$ cat config.mk
export PLATFORM = ihp-sg13g2
export DESIGN_NAME = cla_operand_sequencer
export DESIGN_NICKNAME = d
export VERILOG_FILES = /design/src/rtl/cla_operand_sequencer.sv
export SDC_FILE = /design/constraint.sdc
export NUM_CORES = 1
export LEC_CHECK = 0
export ABC_AREA = 1
export ABC_CLOCK_PERIOD_IN_PS = 1100
export BUFFER_PORTS_ARGS = -buffer_cell sg13g2_buf_1
export CELL_PAD_IN_SITES_DETAIL_PLACEMENT = 0
export CELL_PAD_IN_SITES_GLOBAL_PLACEMENT = 1
export CORE_MARGIN = 20
export CORE_UTILIZATION = 48
export DETAILED_ROUTE_END_ITERATION = 6
export PLACE_DENSITY_LB_ADDON = 0.1
export SETUP_SLACK_MARGIN = 0.5
export SLEW_MARGIN = 30
export SYNTH_ARGS = -nofsm -noshare
export SYNTH_HDL_FRONTEND = slang
export SYNTH_SLANG_ARGS = --single-unit
$ cat constraint.sdc
create_clock -name clk -period 1.1 [get_ports clk]
set_input_delay 0.11 -clock clk [delete_from_list [all_inputs] [get_ports clk]]
set_output_delay 0.11 -clock clk [all_outputs]
set_load 0.1 [all_outputs]
$ cat src/rtl/cla_operand_sequencer.sv
// cla_operand_sequencer: queues operand pairs and steps each through an external combinational adder.
module cla_operand_sequencer #(
  parameter int WIDTH = 32,
  parameter int DEPTH = 4
) (
  input  logic                     clk,
  input  logic                     rst_n,
  input  logic                     in_valid,
  output logic                     in_ready,
  input  logic [WIDTH-1:0]         in_a,
  input  logic [WIDTH-1:0]         in_b,
  output logic [WIDTH-1:0]         A,
  output logic [WIDTH-1:0]         B,
  input  logic [WIDTH-1:0]         S,
  input  logic                     C,
  output logic                     out_valid,
  input  logic                     out_ready,
  output logic [WIDTH-1:0]         out_sum,
  output logic                     out_cout,
  output logic [$clog2(DEPTH):0]   fifo_count
);
  localparam int AW = $clog2(DEPTH);
  typedef enum logic [1:0] {IDLE, DRIVE, HOLD} state_t;
  state_t state, state_nx;
  logic [WIDTH-1:0] fifo_a [DEPTH];
  logic [WIDTH-1:0] fifo_b [DEPTH];
  logic [AW-1:0] wptr, rptr;
  logic push, pop;
  assign in_ready = int'(fifo_count) < DEPTH;
  assign push = in_valid && in_ready;
  assign pop = (state == IDLE) && (fifo_count != '0);
  always_comb begin
    state_nx = pop ? DRIVE : (state == DRIVE) ? HOLD : (state == HOLD && out_ready) ? IDLE : state;
  end
  always_ff @(posedge clk or negedge rst_n) begin
    if (!rst_n) state <= IDLE;
    else state <= state_nx;
  end
  always_ff @(posedge clk) begin
    if (push) begin
      fifo_a[wptr] <= in_a;
      fifo_b[wptr] <= in_b;
    end
  end
  // DEPTH is a power of two, so pointer overflow is the modulo wrap
  always_ff @(posedge clk or negedge rst_n) begin
    if (!rst_n) begin
      wptr <= '0;
      rptr <= '0;
      fifo_count <= '0;
    end else begin
      if (push) wptr <= wptr + AW'(1);
      if (pop) rptr <= rptr + AW'(1);
      fifo_count <= fifo_count + {{AW{1'b0}}, push} - {{AW{1'b0}}, pop};
    end
  end
  always_ff @(posedge clk or negedge rst_n) begin
    if (!rst_n) begin
      A <= '0;
      B <= '0;
      out_sum <= '0;
      out_cout <= 1'b0;
      out_valid <= 1'b0;
    end else begin
      if (pop) begin
        A <= fifo_a[rptr];
        B <= fifo_b[rptr];
      end
      if (state == DRIVE) begin
        out_sum <= S;
        out_cout <= C;
      end
      out_valid <= state_nx == HOLD;
    end
  end
endmodule

==> results of run 1 <==
power groups by stage:
stage | Clock, µW | Sequential (µW) | Combinational, µW
floorplan | 0 | 34200 | 11200
CTS | 10900 | 28800 | 23200
detailed placement | 0 | 28800 | 20100
global placement | 0 | 28700 | 19800
global route | 11400 | 29900 | 30100
finish | 10800 | 29400 | 28300
metrics by stage:
stage	instances	utilization
6_report	2329	0.7088
5_1_grt	2329	0.7088
4_1_cts	2275	0.6413
3_5_place_dp	2142	0.5475
3_3_place_gp	2138	0.5471
2_1_floorplan	1832	-
area by class of cell:
cell class	count	area, µm²	area share
Tie cell	256	1858	0.04258
Sequential cell	363	17930	0.4110
Multi-Input combinational cell	962	9324	0.2137
Timing Repair Buffer	552	11300	0.2590
Clock buffer	58	2435	0.05580
Inverter	138	787.5	0.01805
cell usage in the layout (no fill, tap or decap), types with 65 or more instances in the layout:
cell        n
a21oi_1    65
buf_16    186
buf_8     102
inv_1     132
tiehi     256
nand2_2    77
mux2_1     97
o21ai_1   450
buf_1     215
nand2_1   191
dfrbpq_2   83
dfrbpq_1  280
kinds of logic (layout without fill, tap and decap cells):
logic type,Yosys count,count (layout),synth area share
compound gates,516,516,0.1549
flops,363,363,0.5878
simple gates,345,345,0.08420
buf+inv,251,748,0.1128
mux,97,97,0.05817
xor+xnor,4,4,0.001919
other cells,1,256,0.0002399
metal layers:
metal	routed length, µm	track usage	vias up
Metal1	-	-	6779
Metal2	33540	0.2061	5536
Metal3	24720	0.1384	99
Metal4	797	0	0
Metal5	0	0	-
repair_timing:
action,4_1_cts,5_1_grt
pin swaps,11,30
endpoints found under the hold margin,40,1
setup endpoints to repair,463,464
cloned,0,0
setup buffers,39,53
gates resized for setup,235,449
hold buffers,36,1
how the worst max path moves through the flow:
stage	startpoint	endpoint	slack, ns
3_5_place_dp	fifo_count[2]$_DFF_PN0_	fifo_a[1][24]$_DFFE_PP_	-0.09
4_1_cts	fifo_count[2]$_DFF_PN0_	fifo_a[1][12]$_DFFE_PP_	0.02
3_3_place_gp	fifo_count[2]$_DFF_PN0_	fifo_b[0][29]$_DFFE_PP_	0.06
5_1_grt	fifo_count[2]$_DFF_PN0_	fifo_a[1][1]$_DFFE_PP_	-0.08
2_1_floorplan	fifo_count[2]$_DFF_PN0_	fifo_a[0][0]$_DFFE_PP_	-0.03
6_report	fifo_count[2]$_DFF_PN0_	fifo_a[1][1]$_DFFE_PP_	-0.004
tightest hold or removal path, delay by kind of cell:
family                 cells  cell delay (ns)
buffers and inverters      2             0.13
AOI/OAI and AO/OA          1             0.07
registers in the layout, summed over array words and instances, names as in the netlist, 2 cells and up:
name and cells:
fifo_a 128, fifo_b 128, A 32, B 32, out_sum 32, fifo_count 3, rptr 2, state 2
wptr 2
==> impl_metrics.ini, run 1 <==
[sta]
report.final.hold_viol_count = 0
fin_ws_ns = -0.004260
fin_crit_ns = 1.104
finalCritPeriodShare = 1.004
clock_skew_ns = 0.008117
drv_slew = 0
drv_fanout = 0
fin_setup_tns_ns = -0.004260
fmax_mhz = 905.6
rsz0062_at_grt = yes
max_slew_margin = 0.8286
tightest_slew_ns = 0.4297
setup_viol = 1
holdWs_ns = 0.02130

[setup_path]
end_kind = register
crit_arrival_ns = 1.29
crit_chain = inv_8 -> nand2_2 -> inv_4 -> nand3_1 -> buf_8 -> buf_8 -> buf_16 -> buf_16 -> o21ai_1
r2r-start = fifo_count[2]$_DFF_PN0_
path_depth = 9
reg2reg_to = fifo_a[1][1]$_DFFE_PP_
crit_buf_inv = 6
slowest_delay_ns = 0.21
required_ns = 1.28
cp_max_fo = 8
r2r_slack_ns = -0.004
worstSetupPathType = reg -> reg
cp_slowest_cell = dfrbpq_2
cp-start-kind = register
r2r_cells = 9
crit_family = buffers and inverters

[min_path]
min_to = fifo_a[1][20]$_DFFE_PP_
hold_depth = 3
hp-start = in_a[20]
hold_path_class = in -> reg

[layout]
final_layout_size_suffix_gt1_frac = 0.2276
nNetsFinal = 2429
num-fill-cells = 2617
syn2layout_area_growth_pct = 44.23
num_antenna_cells = 0
fin_area_um2 = 43640

[placement]
pre_cts_ws_ns = -0.09235
dpl_cell_area_um2 = 33710
place_hpwl_um = 41470
io_buffers = 202
gp_congestion = 0.5158

[pwr]
p_switching_uw = 20810
sw_frac_of_total = 0.3034
combinationalPowerShare = 0.413
powerDensity_nw_per_um2 = 1571
intPower_uw = 47760
seqPwrFrac = 0.429
vdd.ir_drop.worst_mv = 28.17
p_leak_uw = 1.584
p_total_uw = 68570
clock_power_share = 0.158

[yosys]
synth_seq_area_share = 0.5878
ys_types = 24
yosysMostFrequentCell = o21ai_1
synthTopCellsByCount = 450 x o21ai_1, 363 x dfrbpq_1, 263 x nand2_1
yosys.area.top_type = dfrbpq_1
yosysTopAreaCellShare = 0.5878
ys_ff_latch = 363
synth_cells = 1577
syn_avg_cell_area_um2 = 19.19
yosysWarnings = 1
synth_ff_type = dfrbpq_1
syn_area_um2 = 30260
post_synth_main_area_contributors = dfrbpq_1 59%, o21ai_1 13%, nand2_1 6.3%

[cts]
insertion_delay_ns = 0.32
clk_path_buf_depth = 3
clock-sinks = 363
cts_tree = built
clk_pin_slew_ns = 0.03
numCtsBuffers = 55
cts.htree.levels = 3
ctsRootBufferMaster = buf_8

[die]
core_area_um2 = 61560
boundaryPins = 203
die-height_um = 291.1
taps = 0
num_rows = 65
die_w_um = 291.1
die_area_um2 = 84720
start_util = 0.4915

[routing]
initialDrtViolationCount = 466
drc = 0
antenna_left = 0
drt-pass1-iter-count = 4
vias = 12410
wl_per_cell_um = 25.36
avgViaCountPerCell = 5.330
drt_wl_total_um = 59050

[run_status]
outcome = finished, violations left
violations = negative setup slack

[flow_run]
drv_cap = 0

[grt]
overflow = 0
grt_pass1_wl_um = 86310
grt_max_degree = 9
antenna_found_initial = 0
first_global_vias = 12940
grt_use_total = 0.08443
Note: power is estimated with default switching activity, not from simulation.
==> run 2: changes to the inputs <==
--- a/config.mk
+++ b/config.mk
@@ -7,12 +7,12 @@
 export LEC_CHECK = 0
 export ABC_AREA = 1
 export ABC_CLOCK_PERIOD_IN_PS = 1100
-export BUFFER_PORTS_ARGS = -buffer_cell sg13g2_buf_1
 export CELL_PAD_IN_SITES_DETAIL_PLACEMENT = 0
 export CELL_PAD_IN_SITES_GLOBAL_PLACEMENT = 1
 export CORE_MARGIN = 20
-export CORE_UTILIZATION = 48
+export CORE_UTILIZATION = 51
 export DETAILED_ROUTE_END_ITERATION = 6
+export DONT_BUFFER_PORTS = 1
 export PLACE_DENSITY_LB_ADDON = 0.1
 export SETUP_SLACK_MARGIN = 0.5
 export SLEW_MARGIN = 30
==> run 2 against run 1 <==
The flow finishes with violations (negative hold slack). Worst hold slack lost 0.089 ns. Maximum frequency grew 1.2%. Highest routed layer is now Metal5. Final area shrank 6.7%. Utilization shrank 0.64 points. Clock power is essentially flat. Final cell count shrank 5.1%.
==> impl_metrics.ini, run 2 (synthesis gave the netlist of run 1 again) <==
[routing]
antenna_left = 0
avgViaCountPerCell = 5.463
drc = 0
wl_per_cell_um = 25.55
initialDrtViolationCount = 385
vias = 12070
drt-pass1-iter-count = 5
drt_wl_total_um = 56460

[layout]
largestRegisters = fifo_a (128), fifo_b (128)
syn2layout_area_growth_pct = 34.55
nNetsFinal = 2310
fin_util = 0.7024
final_cell_mix = 450 x o21ai_1, 317 x dfrbpq_1, 256 x tiehi
final_layout_size_suffix_gt1_frac = 0.2054
num_antenna_cells = 0
layout_commonest_cell = o21ai_1

[sta]
rsz0062_at_grt = yes
report.final.hold_viol_count = 24
fin_crit_ns = 1.091
clock_skew_ns = 0.01327
drv_fanout = 0
setup_viol = 0
holdWs_ns = -0.06785
fmax_mhz = 916.7
max_slew_margin = 0.8848
drv_slew = 0
finalCritPeriodShare = 0.9917
tightest_slew_ns = 0.2890

[pwr]
intPower_uw = 44050
clock_power_share = 0.169
sw_frac_of_total = 0.3120
vdd.ir_drop.worst_mv = 38.73
p_leak_uw = 1.480
combinationalPowerShare = 0.346
powerDensity_nw_per_um2 = 1573
seqPwrFrac = 0.485
p_switching_uw = 19970

[setup_path]
slowest_delay_ns = 0.21
worstSetupPathType = reg -> reg
required_ns = 1.28
cp_max_fo = 8
r2r-start = fifo_count[2]$_DFF_PN0_
crit_family = simple AND/OR/NAND/NOR gates
r2r_slack_ns = 0.009
r2r_cells = 8
crit_arrival_ns = 1.27
end_kind = register
cp_slowest_cell = dfrbpq_2
crit_buf_inv = 4
reg2reg_to = fifo_a[0][27]$_DFFE_PP_
crit_start = fifo_count[2]$_DFF_PN0_
cp-start-kind = register
crit_chain = inv_8 -> nand2_2 -> nor2_2 -> nand2_2 -> buf_16 -> buf_16 -> buf_16 -> o21ai_1
cp_common_cell = buf_16

[die]
num_rows = 63
core_area_um2 = 57950
die_w_um = 283.6
taps = 0
die-height_um = 283.6
boundaryPins = 203
start_util = 0.5221
die_area_um2 = 80410

[run_status]
violations = negative hold slack
outcome = finished, violations left

[cts]
clk_pin_slew_ns = 0.03
cts.htree.levels = 3
ctsRootBufferMaster = buf_8
clk_path_buf_depth = 3
clock-sinks = 363
insertion_delay_ns = 0.32
cts_tree = built
numCtsBuffers = 55

[grt]
grt_pass1_wl_um = 86520
antenna_found_initial = 0
grt_max_degree = 77
first_global_vias = 12870
grt_use_total = 0.08955
overflow = 0

[placement]
place_hpwl_um = 39080
io_buffers = 0
gp_congestion = 0.5052

[flow_run]
drv_cap = 0

[min_path]
hold_path_class = in -> async
-- run 2: what timing repair did --
action                     CTS  global route
setup buffers               32            18
pin swaps                   17            15
hold buffers               101             1
gates cloned                 0             0
setup endpoints to repair  464           497
hold endpoints to repair   302             4
resized for setup          251           133
-- run 2: per-layer routing --
layer   vias up  wire (µm)  global-route usage
Metal5        -         26                   0
Metal4        8        411                   0
Metal3      105      24290              0.1435
Metal2     5401      31730              0.2228
Metal1     6559          -                   -
-- run 2: worst max path at each step --
stage                         endpoint  slack, ns  depth (start not counted)
3_5_place_dp   fifo_b[2][24]$_DFFE_PP_      -0.12                          8
5_1_grt              A[14]$_DFFE_PN0P_      -0.08                          7
4_1_cts        fifo_b[2][24]$_DFFE_PP_       0.01                          9
3_3_place_gp    fifo_b[2][5]$_DFFE_PP_      -0.02                          7
6_report       fifo_a[0][27]$_DFFE_PP_      0.009                          8
2_1_floorplan   fifo_a[0][0]$_DFFE_PP_      -0.03                          8
-- run 2: power by group through the flow --
stage          registers, µW  logic (µW)  clock network, µW
2_1_floorplan          34200       11200                  0
3_3_place_gp           30900       17200                  0
3_5_place_dp           31100       17400                  0
4_1_cts                31000       20800              10900
5_1_grt                31500       23900              11400
6_report               31100       22100              10800
-- run 2: through the flow --
| stage | worst slack, ns | power [µW] | cell area (µm²) | instances | setup TNS, ns |
|---|---|---|---|---|---|
| 2_1_floorplan | -0.03137 | 45410 | 32840 | 1832 | -6.733 |
| 3_3_place_gp | -0.01850 | 48120 | 32490 | 1993 | -0.07639 |
| 3_5_place_dp | -0.1173 | 48480 | 32500 | 1995 | -1.564 |
| 4_1_cts | 0.01445 | 62670 | 39370 | 2186 | 0 |
| 5_1_grt | -0.08116 | 66820 | 40710 | 2210 | -7.886 |
| 6_report | 0.009150 | 64030 | 40710 | 2210 | 0 |
-- run 2: worst register-to-register path, stage delays in order (launching register included) --
cell	delay, ns
dfrbpq_2	0.21
inv_8	0.03
nand2_2	0.11
nor2_2	0.11
nand2_2	0.11
buf_16	0.12
buf_16	0.10
buf_16	0.08
o21ai_1	0.08
-- run 2: cell type report --
| type | count | area (µm²) |
|---|---|---|
| fill | 2458 | 17250 |
| multi-input combinational | 962 | 9331 |
| timing repair buffer | 433 | 8430 |
| tie | 256 | 1858 |
| sequential | 363 | 17870 |
| clock buffer | 58 | 2435 |
| inverter | 138 | 787.5 |
==> run 3: changes to the inputs <==
--- a/config.mk
+++ b/config.mk
@@ -6,11 +6,11 @@
 export NUM_CORES = 1
 export LEC_CHECK = 0
 export ABC_AREA = 1
-export ABC_CLOCK_PERIOD_IN_PS = 1100
+export ABC_CLOCK_PERIOD_IN_PS = 1350
 export CELL_PAD_IN_SITES_DETAIL_PLACEMENT = 0
 export CELL_PAD_IN_SITES_GLOBAL_PLACEMENT = 1
 export CORE_MARGIN = 20
-export CORE_UTILIZATION = 51
+export CORE_UTILIZATION = 55
 export DETAILED_ROUTE_END_ITERATION = 6
 export DONT_BUFFER_PORTS = 1
 export PLACE_DENSITY_LB_ADDON = 0.1
==> constraint.sdc (replaced) <==
create_clock -name clk -period 1.35 [get_ports clk]
set_input_delay 0.135 -clock clk [delete_from_list [all_inputs] [get_ports clk]]
set_output_delay 0.135 -clock clk [all_outputs]
set_load 0.1 [all_outputs]
==> run 3 against run 2 <==
The run ends with negative hold slack, max-fanout violations unresolved. Clock-buffer cell count unchanged. Worst hold slack improved by 0.011 ns. Final cell count rose by 2.5%. First-iteration DRC count up 73%. Maximum frequency decreased by 14%. Critical path type unchanged.
==> impl_metrics.ini, run 3 (synthesis gave the netlist of run 1 again) <==
[die]
die_w_um = 274.5
taps = 0
num_rows = 61
die_area_um2 = 75370
die-height_um = 274.5
boundaryPins = 203
core_area_um2 = 54010
start_util = 0.5602

[layout]
num-fill-cells = 1665
num_antenna_cells = 0
fin_util = 0.8228
largestRegisters = fifo_a (128), fifo_b (128)
final_cell_mix = 450 x o21ai_1, 317 x dfrbpq_1, 256 x tiehi
multi_input_area_um2 = 9455
seqCellArea_um2 = 17870
final_layout_size_suffix_gt1_frac = 0.2446
layout_commonest_cell = o21ai_1
syn2layout_area_growth_pct = 46.89
nNetsFinal = 2365

[grt]
grt_max_degree = 108
grt_use_total = 0.1028
first_global_vias = 12960
grt_pass1_wl_um = 93070
antenna_found_initial = 0
overflow = 0

[sta]
tightest_slew_ns = 0.6052
fin_setup_tns_ns = 0
report.final.hold_viol_count = 69
finalCritPeriodShare = 0.9442
drv_fanout = 2
fmax_mhz = 784.5
setup_viol = 0
clock_skew_ns = 0.009967
rsz0062_at_grt = yes
drv_slew = 0
max_slew_margin = 0.7586
holdWs_ns = -0.05713
fin_crit_ns = 1.275

[run_status]
outcome = finished, violations left
violations = negative hold slack, max-fanout violations

[cts]
insertion_delay_ns = 0.33
cts.htree.levels = 3
clock-sinks = 363
clk_pin_slew_ns = 0.03
numCtsBuffers = 55
clk_path_buf_depth = 3
cts_tree = built
ctsRootBufferMaster = buf_8

[placement]
place_hpwl_um = 39200
gp_congestion = 0.5772
io_buffers = 0

[routing]
drc = 0
avgViaCountPerCell = 5.777
drt-pass1-iter-count = 5
antenna_left = 0
drt_wl_total_um = 66370
initialDrtViolationCount = 666
vias = 13090
wl_per_cell_um = 29.30

[pwr]
vdd.ir_drop.worst_mv = 31.97
powerDensity_nw_per_um2 = 1284
p_leak_uw = 1.155

[flow_run]
drv_cap = 0

[setup_path]
crit_arrival_ns = 1.47
required_ns = 1.55
cp_max_fo = 4
worstSetupPathType = reg -> reg
cp-start-kind = register
end_kind = register

[min_path]
hold_path_class = in -> async
run 3: routing by layer:
layer   wire length [µm]  GRT usage  vias up
Metal1                 -          -     6665
Metal5                 0          0        -
Metal2             37950     0.2655     6166
Metal4              1778  0.0003974        0
Metal3             26640     0.1566      255
run 3: critical path: stages (launching register included):
cell      delay, ns
dfrbpq_2       0.22
inv_8          0.03
nand2_2        0.07
buf_1          0.09
buf_1          0.08
buf_1          0.07
buf_2          0.08
nand3_1        0.18
buf_1          0.12
nand2_2        0.03
nand2_2        0.06
xor2_1         0.11
run 3: area by class of cell:
| type | count | area share |
|---|---|---|
| clock buffer | 58 | 0.05479 |
| multi-input combinational | 962 | 0.2127 |
| timing repair buffer | 488 | 0.2709 |
| tie | 256 | 0.04181 |
| sequential | 363 | 0.4020 |
| inverter | 138 | 0.01776 |
run 3: worst paths after layout:
kind	startpoint	end	slack, ns	depth (start not counted)
setup / recovery	fifo_count[2]$_DFF_PN0_	fifo_count[1]$_DFF_PN0_	0.08	11
hold / removal	rst_n	out_sum[29]$_DFFE_PN0P_	-0.06	0
min in group clk	in_b[25]	fifo_b[0][25]$_DFFE_PP_	0.04	2
max in group asynchronous	rst_n	out_sum[9]$_DFFE_PN0P_	0.47	1
setup reg to reg	fifo_count[2]$_DFF_PN0_	fifo_count[1]$_DFF_PN0_	0.08	11
hold reg to reg	fifo_a[2][13]$_DFFE_PP_	fifo_a[2][13]$_DFFE_PP_	0.28	2
run 3: report_power, final:
part,switching [µW],internal (µW)
Combinational,12300,11800
Clock,3200,5740
Sequential,2350,21700
Total,17800,39200
run 3: per-stage QoR:
| step | cell area (µm²) | total power [µW] | setup slack [ns] | hold slack, ns | instances |
|---|---|---|---|---|---|
| floorplan | 32650 | 36730 | 0.2186 | 0.2320 | 1832 |
| global placement | 32080 | 38450 | 0.1193 | 0.2668 | 2013 |
| detailed placement | 32090 | 38820 | 0.05706 | 0.2675 | 2014 |
| CTS | 41520 | 53550 | 0.2399 | -0.07605 | 2231 |
| finish | 44440 | 57070 | 0.07529 | -0.05713 | 2265 |
| global route | 44440 | 59190 | 0.01250 | 0.005386 | 2265 |
run 3: timing repair:
item	in CTS	in global routing
endpoints found under the setup margin	457	445
setup buffers	66	29
hold endpoints to repair	302	25
pin swaps	41	32
resized for setup	661	284
hold buffers	93	5
